## src/rtl/logic_gate_pkg.sv

```systemverilog
// logic_gate_pkg: operation encoding shared by the reduction and the pipeline.
// Rev 1.0
`default_nettype none

package logic_gate_pkg;

   localparam int MODE_W = 3;

   typedef enum logic [MODE_W-1:0] {
      MODE_AND  = 3'd0,
      MODE_OR   = 3'd1,
      MODE_XOR  = 3'd2,
      MODE_NAND = 3'd3,
      MODE_NOR  = 3'd4,
      MODE_XNOR = 3'd5,
      MODE_PASS = 3'd6,
      MODE_RSVD = 3'd7
   } gate_mode_e;

   localparam logic [MODE_W-1:0] RESERVED_MODE = MODE_RSVD;

endpackage

`default_nettype wire

```

## src/rtl/gate_reduce.sv

```systemverilog
// gate_reduce: per-bit AND/OR/XOR family reduction across NUM_IN channels.
// Rev 1.0
`default_nettype none

module gate_reduce
   import logic_gate_pkg::*;
#(
   parameter int WIDTH  = 8,
   parameter int NUM_IN = 4
) (
   input  logic [NUM_IN*WIDTH-1:0] i_data,
   input  logic [MODE_W-1:0]       i_mode,
   output logic [WIDTH-1:0]        o_result,
   output logic                    o_err
);

   logic [WIDTH-1:0] w_and;
   logic [WIDTH-1:0] w_or;
   logic [WIDTH-1:0] w_xor;

   always_comb begin
      w_and = '1;
      w_or  = '0;
      w_xor = '0;
      for (int k = 0; k < NUM_IN; k++) begin
         w_and = w_and & i_data[k*WIDTH +: WIDTH];
         w_or  = w_or  | i_data[k*WIDTH +: WIDTH];
         w_xor = w_xor ^ i_data[k*WIDTH +: WIDTH];
      end
   end

   // The reserved encoding yields a zero result flagged as an error.
   always_comb begin
      o_result = '0;
      o_err    = 1'b0;
      case (gate_mode_e'(i_mode))
         MODE_AND:  o_result = w_and;
         MODE_OR:   o_result = w_or;
         MODE_XOR:  o_result = w_xor;
         MODE_NAND: o_result = ~w_and;
         MODE_NOR:  o_result = ~w_or;
         MODE_XNOR: o_result = ~w_xor;
         MODE_PASS: o_result = i_data[WIDTH-1:0];
         default: begin
            o_result = '0;
            o_err    = 1'b1;
         end
      endcase
   end

endmodule

`default_nettype wire

```

## src/rtl/logic_gate_pipe.sv

```systemverilog
// logic_gate_pipe: two-stage valid/ready pipeline around gate_reduce with a
// saturating output-transfer counter. Rev 1.0
`default_nettype none

module logic_gate_pipe
   import logic_gate_pkg::*;
#(
   parameter int WIDTH  = 8,
   parameter int NUM_IN = 4,
   parameter int CNT_W  = 16
) (
   input  logic                    clk,
   input  logic                    rst_n,
   input  logic [NUM_IN*WIDTH-1:0] i_in_data,
   input  logic [MODE_W-1:0]       i_mode,
   input  logic                    i_in_valid,
   output logic                    o_in_ready,
   output logic [WIDTH-1:0]        o_out_data,
   output logic                    o_out_err,
   output logic                    o_out_valid,
   input  logic                    i_out_ready,
   input  logic                    i_cnt_clr,
   output logic [CNT_W-1:0]        o_txn_cnt
);

   logic                    r_s1_valid;
   logic [NUM_IN*WIDTH-1:0] r_s1_data;
   logic [MODE_W-1:0]       r_s1_mode;
   logic                    r_s2_valid;
   logic [WIDTH-1:0]        r_s2_data;
   logic                    r_s2_err;
   logic [CNT_W-1:0]        r_txn_cnt;

   logic [WIDTH-1:0]        w_result;
   logic                    w_err;
   logic                    w_s2_load;
   logic                    w_s1_load;
   logic                    w_out_xfer;

   gate_reduce #(
      .WIDTH  (WIDTH),
      .NUM_IN (NUM_IN)
   ) u_reduce (
      .i_data   (r_s1_data),
      .i_mode   (r_s1_mode),
      .o_result (w_result),
      .o_err    (w_err)
   );

   // S1 may load whenever S2 can make room, so ready never looks at i_in_valid.
   assign w_s2_load  = !r_s2_valid || i_out_ready;
   assign w_s1_load  = !r_s1_valid || w_s2_load;
   assign w_out_xfer = r_s2_valid && i_out_ready;

   assign o_in_ready  = w_s1_load;
   assign o_out_valid = r_s2_valid;
   assign o_out_data  = r_s2_data;
   assign o_out_err   = r_s2_err;
   assign o_txn_cnt   = r_txn_cnt;

   always_ff @(posedge clk or negedge rst_n) begin
      if (!rst_n) begin
         r_s1_valid <= 1'b0;
         r_s1_data  <= '0;
         r_s1_mode  <= '0;
      end else if (w_s1_load) begin
         r_s1_valid <= i_in_valid;
         if (i_in_valid) begin
            r_s1_data <= i_in_data;
            r_s1_mode <= i_mode;
         end
      end
   end

   always_ff @(posedge clk or negedge rst_n) begin
      if (!rst_n) begin
         r_s2_valid <= 1'b0;
         r_s2_data  <= '0;
         r_s2_err   <= 1'b0;
      end else if (w_s2_load) begin
         r_s2_valid <= r_s1_valid;
         if (r_s1_valid) begin
            r_s2_data <= w_result;
            r_s2_err  <= w_err;
         end
      end
   end

   always_ff @(posedge clk or negedge rst_n) begin
      if (!rst_n) begin
         r_txn_cnt <= '0;
      end else if (i_cnt_clr) begin
         r_txn_cnt <= '0;
      end else if (w_out_xfer && (r_txn_cnt != '1)) begin
         r_txn_cnt <= r_txn_cnt + 1'b1;
      end
   end

endmodule

`default_nettype wire

```

## config.mk

```make
export PLATFORM = ihp-sg13g2
export DESIGN_NAME = logic_gate_pipe
export DESIGN_NICKNAME = d
export VERILOG_FILES = /design/src/rtl/logic_gate_pkg.sv /design/src/rtl/gate_reduce.sv /design/src/rtl/logic_gate_pipe.sv
export SDC_FILE = /design/constraint.sdc
export NUM_CORES = 1
export LEC_CHECK = 0
export BUFFER_PORTS_ARGS = -buffer_cell sg13g2_buf_2
export CORE_MARGIN = 22
export CORE_UTILIZATION = 56
export CTS_CLUSTER_SIZE = 8
export DETAILED_ROUTE_END_ITERATION = 10
export GPL_TIMING_DRIVEN = 0
export PLACE_DENSITY = 0.81
export SLEW_MARGIN = 5
export SYNTH_ARGS = -nofsm -noshare
export SYNTH_HDL_FRONTEND = slang
export SYNTH_HIERARCHICAL = 1
export SYNTH_SLANG_ARGS = --single-unit
```

## constraint.sdc

```tcl
create_clock -name clk -period 1.7 [get_ports clk]
set_clock_uncertainty 0.15 [all_clocks]
set_input_delay 0.34 -clock clk [delete_from_list [all_inputs] [get_ports clk]]
set_output_delay 0.34 -clock clk [all_outputs]
set_load 0.03 [all_outputs]
```

==> results of run 1 <==
==> per-stage QoR <==
stage | total power, uW | instance area, um2 | hold WS [ns] | cells
after global routing | 4410 | 7280 | 0.00863 | 420
after floorplan | 2910 | 6130 | 0.123 | 314
after detailed placement | 3170 | 6870 | 0.145 | 401
after global placement | 3120 | 6720 | 0.135 | 379
after CTS | 4290 | 7280 | 0.0161 | 420
final | 4270 | 7280 | 0.0290 | 420
==> synthesized netlist by cell type, types with 3 or more instances <==
master    number  share of area (%)
mux2_1        65                 19
dfrbpq_1      62                 50
nor4_1        20                3.6
xnor2_1       16                3.8
nand3_1       13                1.9
o21ai_1       13                1.9
nand4_1       12                2.1
nor2_1        11                1.3
and2_1        10                1.5
or2_1         10                1.5
buf_1          9                1.1
nand2_1        9                1.1
a21oi_1        8                1.2
nor3_1         8                1.2
or3_1          8                1.7
xor2_1         8                1.9
inv_1          7               0.62
nor2b_1        6               0.89
nand2b_1       4               0.59
and3_1         3               0.62
buf_2          3               0.44
==> path summary, 6_finish.rpt <==
check,start,to,depth (start not counted)
min,i_in_valid,r_s1_valid,2
min in group asynchronous,rst_n,r_s1_mode[0],2
max,o_out_valid,r_s1_data[18],6
max in group asynchronous,rst_n,o_out_data[2],4
max reg2reg,o_out_valid,r_s1_data[18],6
min reg2reg,r_s1_valid,o_out_valid,1
==> area by class of cell <==
type / count / share of cell area, %
repair buffers: 87 / 10.3
multi-input cells: 231 / 40.1
clock buffers: 17 / 5.38
inverters: 7 / 0.523
clock inverters: 2 / 0.150
plain buffers: 14 / 1.79
flip-flops and latches: 62 / 41.7
==> flip-flops by register name, indices dropped and copies added, names as in the netlist <==
name         cells
r_s1_data       32
r_s1_mode        3
o_txn_cnt       16
o_out_data       8
o_out_valid      1
o_out_err        1
r_s1_valid       1
==> power by group through the flow <==
stage / clock network, uW / logic (uW) / registers (uW)
floorplan: 0 / 476 / 2430
global placement: 0 / 747 / 2380
detailed placement: 0 / 791 / 2380
CTS: 1130 / 795 / 2370
global route: 1180 / 847 / 2390
finish: 1110 / 792 / 2370
==> cell families (layout without fill, tap and decap cells) <==
family | Yosys count | count (layout) | synth area share (%)
AO/OA/AOI/OAI | 22 | 22 | 3.32
XOR/XNOR | 24 | 24 | 5.69
buffers and inverters | 21 | 127 | 2.75
flip-flops | 62 | 62 | 49.6
multiplexers | 65 | 65 | 19.3
AND/OR/NAND/NOR | 120 | 120 | 19.4
==> layer usage <==
metal   wire (um)  global-route usage [%]  vias to the layer above  share of wire, %
Metal1          -                       -                     1394                 -
Metal2       6350                    20.3                     1251                51
Metal3       5590                    12.3                       69                45
Metal4        407                       0                        0               3.3
Metal5          0                       0                        -                 0
==> worst max-delay path, cell delays in order, from the launching register on <==
cell      delay [ns]
dfrbpq_1        0.23
nand3b_1        0.16
nand2_1         0.08
buf_2           0.16
buf_1           0.18
buf_1           0.27
mux2_1          0.23
==> flow_summary.ini, run 1 <==
[placement]
pre_cts_ws_ns = -0.0879
gp_congestion = 0.497
io_buffers = 65
hpwl_mm = 9.54

[outcome]
violations = max-fanout violations
outcome = complete, but fails checks

[final_layout]
multiInputGateArea_um2 = 2920
drive_gt1_share_pct = 21.7
insertedDiodeCount = 0
final_cell_mix = 70 x buf_2, 65 x mux2_1, 62 x dfrbpq_1
final_common_cell = buf_2
regArea_um2 = 3040
fillers = 498
nets = 460
areaGrowthSynthToFinish_pct = 18.9
final_util_pct = 68.5

[clock_network]
cts_setup_buffers = 0
hold_buffers = 0
numCtsBuffers = 17
clk_pin_slew_ns = 0.03
cts_tree = built
clock_path_buffers = 2
root_buffer = buf_4
cts.sinks = 62
worstSkewPairLatency_ns = 0.33
htreeDepth = 4
post_cts_resized = 0

[critical_path]
worstSetupEndpointType = flop
arrival_ns = 1.62
crit_path_start_kind = flop
cp_max_fo = 8
path_class = flop to flop
r2r_setup_slack_ns = 0.14
cp.required_ns = 1.76

[floorplan]
start_util_pct = 57.6
core_um2 = 10600
dieWidth_um = 149
tapCellCount = 0
die_h_um = 149
rows = 27
io_pins = 67
dieArea_um2 = 22100

[pwr]
leakagePower_uw = 0.256
pwr-share-clk_pct = 26.0
p_seq_share_pct = 55.4
power_switching_uw = 906
intPower_uw = 3360
powerDensity_nw_per_um2 = 586
max-vdd-ir-drop_v = 0.00708
switching_share_pct = 21.2
pwr-share-comb_pct = 18.6

[route]
vias = 2714
ant_nets = 0
vias_per_cell = 6.46
routed_wl_mm = 12.3
drc_errors = 0
drt-initial-drc-count = 186
wl_per_cell_um = 29.4
dr.pass1.iters = 4

[synth]
yosysWarnings = 4
ys_seq_elements = 62
ys_seq_area_share_pct = 49.6
syn_area_um2 = 6130
syn_nets = 354
synthCells = 314
synth_flop_cell = dfrbpq_1
syn_area_per_cell_um2 = 19.5
yosysUniqueCellTypes = 29

[global_routing]
grt_pass1_wl_mm = 18.8
grt_usage_pct = 7.89
gr-total-overflow = 0
grt_start_max_net_pins = 17
grt_pass1_vias = 2766
antenna_found_initial = 0

[sta]
slew_violations = 0
final-setup-viol-count = 0
rsz0062_at_grt = no
fin_ws_ns = 0.137
fmax_ghz = 0.640
drv_fanout = 1
hold_violations = 0
fin_crit_sh_pct = 91.9
period_minus_slack_ns = 1.56
fin_setup_tns_ns = 0
tightest_slew_ns = 0.399
slew_headroom_pct = 84.1

[job]
drv_cap = 0

[min_path]
min_path_type = input port to flop
Note: power is estimated with default switching activity, not from simulation.
==> run 2, diff against run 1 <==
- CORE_UTILIZATION: 56 -> 51
- PLACE_DENSITY: 0.81 -> 0.84
- clock period: 1.7 -> 1.3 ns (I/O delays scaled with it)
==> flow_summary.ini, run 2 (synthesis results as in run 1) <==
[clock_network]
clock_path_buffers = 2
cts_tree = built
cts.sinks = 62
root_buffer = buf_4
clk_pin_slew_ns = 0.03
htreeDepth = 4
worstSkewPairLatency_ns = 0.33
numCtsBuffers = 17

[global_routing]
gr-total-overflow = 0
antenna_found_initial = 0
grt_start_max_net_pins = 17
grt_pass1_vias = 3080
grt_usage_pct = 8.38
grt_pass1_wl_mm = 21.7

[sta]
hold_violations = 0
slew_headroom_pct = 90.0
tightest_slew_ns = 0.251
fin_crit_sh_pct = 101
fmax_ghz = 0.762
final-setup-viol-count = 1
fin_ws_ns = -0.0132
drv_fanout = 1
slew_violations = 0
hold_ws_ns = 0.0225
rsz0062_at_grt = yes
period_minus_slack_ns = 1.31

[floorplan]
tapCellCount = 0
dieArea_um2 = 23600
die_h_um = 154
core_um2 = 11600
dieWidth_um = 154
rows = 28
start_util_pct = 52.9
io_pins = 67

[route]
routed_wl_mm = 14.5
vias = 3110
vias_per_cell = 6.40
wl_per_cell_um = 29.8
dr_wl_metal3_mm = 5.75
wl_metal4_um = 790
drc_errors = 0
dr.pass1.iters = 4
wl_metal2_mm = 7.94
ant_nets = 0
drt-initial-drc-count = 199

[final_layout]
regMostFlops = r_s1_data
insertedDiodeCount = 0
drive_gt1_share_pct = 27.8
largest_register_ffs = 32
final_cell_mix = 72 x buf_2, 65 x mux2_1, 49 x dfrbpq_1
nets = 514
areaGrowthSynthToFinish_pct = 37.3
finalNonFillerCells = 486
final_common_cell = buf_2
final_area_um2 = 8410

[critical_path]
arrival_ns = 1.38
worstSetupEndpointType = flop
worstReg2RegEnd = o_txn_cnt[13]
r2r_setup_slack_ns = -0.01
cp.required_ns = 1.36
r2r-start = o_txn_cnt[3]
crit_path_start_kind = flop
r2r_cells = 5
path_class = flop to flop
cp_max_fo = 4

[min_path]
worstHoldStart = i_out_ready
hold_path_end = o_out_valid
min_path_type = input port to flop
hold_depth = 3

[pwr]
powerDensity_nw_per_um2 = 705
max-vdd-ir-drop_v = 0.00562
leakagePower_uw = 0.280
total_power_uw = 5930

[job]
drv_cap = 0

[outcome]
violations = max-fanout violations, negative setup slack
outcome = complete, but fails checks

[placement]
gp_congestion = 0.485
placed_area_um2 = 6930
dp_cells = 401
pre_cts_ws_ns = -0.325
hpwl_mm = 9.86
io_buffers = 65
run 2: cell types whose count changed in the layout (fill, tap and decap cells not counted), sizes merged:
| cell | delta |
|---|---|
| buf | +29 |
| dlygate4sd3 | +37 |
run 2: area by class of cell:
class	instances	area, um2
clock buffer	29	479
sequential	62	3060
clock inverter	2	10.9
inverter	7	39.9
fill	453	3170
timing repair buffer	144	1650
multi-input combinational	231	3040
buffer	11	127
run 2: how the worst max path moves through the flow:
stage / startpoint / end / slack, ns / depth (start not counted)
floorplan: i_out_ready / r_s1_data[24] / -0.02 / 5
global placement: i_out_ready / o_txn_cnt[9] / -0.18 / 6
detailed placement: r_s1_mode[1] / o_out_data[2] / -0.32 / 9
CTS: r_s1_mode[1] / o_out_data[7] / -0.005 / 9
global route: o_out_valid / o_txn_cnt[13] / -0.08 / 5
finish: o_txn_cnt[3] / o_txn_cnt[13] / -0.01 / 5
run 2: critical path, cell delays in order, from the launching register on:
cell and delay, ns:
dfrbpq_1 0.21, nand3_1 0.13, buf_1 0.12, nor4_2 0.23
nand4_1 0.18, mux2_1 0.17
run 2: routing by layer:
| layer | vias to the layer above | share of wire (%) | GRT usage (%) |
|---|---|---|---|
| Metal3 | 148 | 40 | 12.4 |
| Metal4 | 4 | 5.4 | 0.292 |
| Metal2 | 1442 | 55 | 22.1 |
| Metal1 | 1516 | - | - |
| Metal5 | - | 0.21 | 0 |
run 2: repair_timing:
| item | CTS | global route |
|---|---|---|
| setup buffers | 12 | 8 |
| pin swaps | 9 | 17 |
| hold endpoints to repair | 37 | 0 |
| resized for setup | 22 | 23 |
| endpoints found under the setup margin | 39 | 59 |
| hold buffers | 37 | 0 |
| cloned | 0 | 0 |
run 2: stage by stage:
stage	setup TNS [ns]	util [%]
finish	-0.0132	72.6
floorplan	-0.598	-
global route	-0.340	72.6
CTS	-0.00508	71.3
detailed placement	-14.00	59.8
global placement	-5.82	58.5
run 2: power breakdown:
group	switching [uW]	internal, uW
clock	578	1030
sequential	191	2920
combinational	540	665
==> run 3, diff against run 2 <==
- PLACE_DENSITY: 0.84 -> 0.86
- SETUP_SLACK_MARGIN: default -> 0.1
==> flow_summary.ini, run 3 (synthesis results as in run 1) <==
[outcome]
outcome = complete, but fails checks
violations = max-fanout violations, negative setup slack

[critical_path]
crit_path_max_incr_delay_ns = 0.20
crit_slowest_cell = dfrbpq_2
path_common_cell = buf_8
path_class = flop to flop
cp_max_fo = 8
r2r-start = r_s1_mode[1]
worstSetupEndpointType = flop
crit_path_start_kind = flop
cp.required_ns = 1.36
cp_top_family = buffers and inverters
arrival_ns = 1.40
path_cells = buf_8 > buf_16 > nand2b_2 > buf_8 > or2_1 > buf_8 > mux2_1 > nand3_1 > mux2_1
cp-startpoint = r_s1_mode[1]
crit_buf_inv = 4

[route]
drt-initial-drc-count = 294
vias = 3275
drc_errors = 0
routed_wl_mm = 15.9
wl_per_cell_um = 31.2
ant_nets = 0
vias_per_cell = 6.43
dr.pass1.iters = 4

[min_path]
min_path_type = input port to flop
worstHoldStart = i_out_ready

[sta]
hold_ws_ns = 0.0297
rsz0062_at_grt = yes
drv_fanout = 1
hold_violations = 0
slew_violations = 0
tightest_slew_ns = 0.250
fmax_ghz = 0.750
fin_setup_tns_ns = -0.0973
final-setup-viol-count = 7
fin_ws_ns = -0.0330
period_minus_slack_ns = 1.33
fin_crit_sh_pct = 103
slew_headroom_pct = 90.0

[final_layout]
regArea_um2 = 3070
largest_register_ffs = 32
multiInputGateArea_um2 = 3100
finalNonFillerCells = 509
fillers = 424
final_area_um2 = 8890
insertedDiodeCount = 0
nets = 536
final_common_cell = buf_2
areaGrowthSynthToFinish_pct = 45.1
final_util_pct = 76.7
regMostFlops = r_s1_data
drive_gt1_share_pct = 30.8
final_cell_mix = 73 x buf_2, 65 x mux2_1, 54 x buf_1

[placement]
io_buffers = 65
hpwl_mm = 9.86
gp_congestion = 0.524
placed_area_um2 = 7060
dp_cells = 402

[global_routing]
grt_pass1_vias = 3191
grt_use_metal4_pct = 0.546
gr-usage-metal3_pct = 13.0
grt_usage_pct = 8.90
metal2_usage_pct = 23.4
grt_pass1_wl_mm = 23.0
antenna_found_initial = 0
gr-total-overflow = 0
grt_start_max_net_pins = 17
grt.busiest_layer = Metal2

[job]
drv_cap = 0

[floorplan]
core_um2 = 11600
rows = 28
die_h_um = 154
tapCellCount = 0
start_util_pct = 52.9
dieWidth_um = 154
io_pins = 67
dieArea_um2 = 23600

[clock_network]
cts.sinks = 62
cts_tree = built
clk_pin_slew_ns = 0.03
worstSkewPairLatency_ns = 0.34
root_buffer = buf_4
numCtsBuffers = 17
clock_path_buffers = 2
htreeDepth = 4

[pwr]
leakagePower_uw = 0.259
powerDensity_nw_per_um2 = 675
max-vdd-ir-drop_v = 0.00883
## run 3: cell types whose count changed in the layout (fill, tap and decap cells not counted), sizes merged
| cell | change |
|---|---|
| buf | +22 |
| dlygate4sd3 | +1 |
## run 3: final cells by class
cell class	instances	area share (%)
clock buffers	30	5.47
repair buffers	163	21.3
multi-input cells	231	34.9
plain buffers	14	3.27
clock inverters	2	0.122
flip-flops and latches	62	34.5
inverters	7	0.449
## run 3: where the power goes
group | switching, uW | internal (uW)
combinational | 542 | 699
sequential | 188 | 2920
clock | 604 | 1040
## run 3: worst register-to-register path: cells and delay by family, from the launching register on
kind | cells | stage delay, ns
buffers and inverters | 4 | 0.34
and+or+nand+nor | 3 | 0.28
DFF | 1 | 0.20
muxes | 2 | 0.22
## run 3: repair_timing
| item | 4_1_cts | 5_1_grt |
|---|---|---|
| hold endpoints to repair | 38 | 0 |
| setup endpoints to repair | 49 | 58 |
| setup buffers | 29 | 8 |
| pin swaps | 22 | 17 |
| hold buffers | 38 | 0 |
| gates resized for setup | 30 | 42 |
## run 3: worst paths after layout
check	slack [ns]	to	cells after the start
max	-0.03	o_out_data[6]	9
min	0.03	o_out_valid	3
max reg2reg	-0.03	o_out_data[6]	9
min reg2reg	0.17	o_out_valid	1
max in group asynchronous	0.35	r_s1_data[18]	4
min in group asynchronous	0.27	o_txn_cnt[9]	3
## run 3: per-layer routing
layer | wire length [um] | up-vias
Metal1 | - | 1562
Metal2 | 8270 | 1554
Metal3 | 6370 | 159
Metal4 | 1260 | 0
Metal5 | 0 | -
## run 3: stage by stage
step,power (uW),setup slack [ns]
global route,6200,-0.0955
CTS,5950,0.0212
detailed placement,4190,-0.278
floorplan,3840,-0.0149
finish,6000,-0.0330
global placement,4110,-0.161
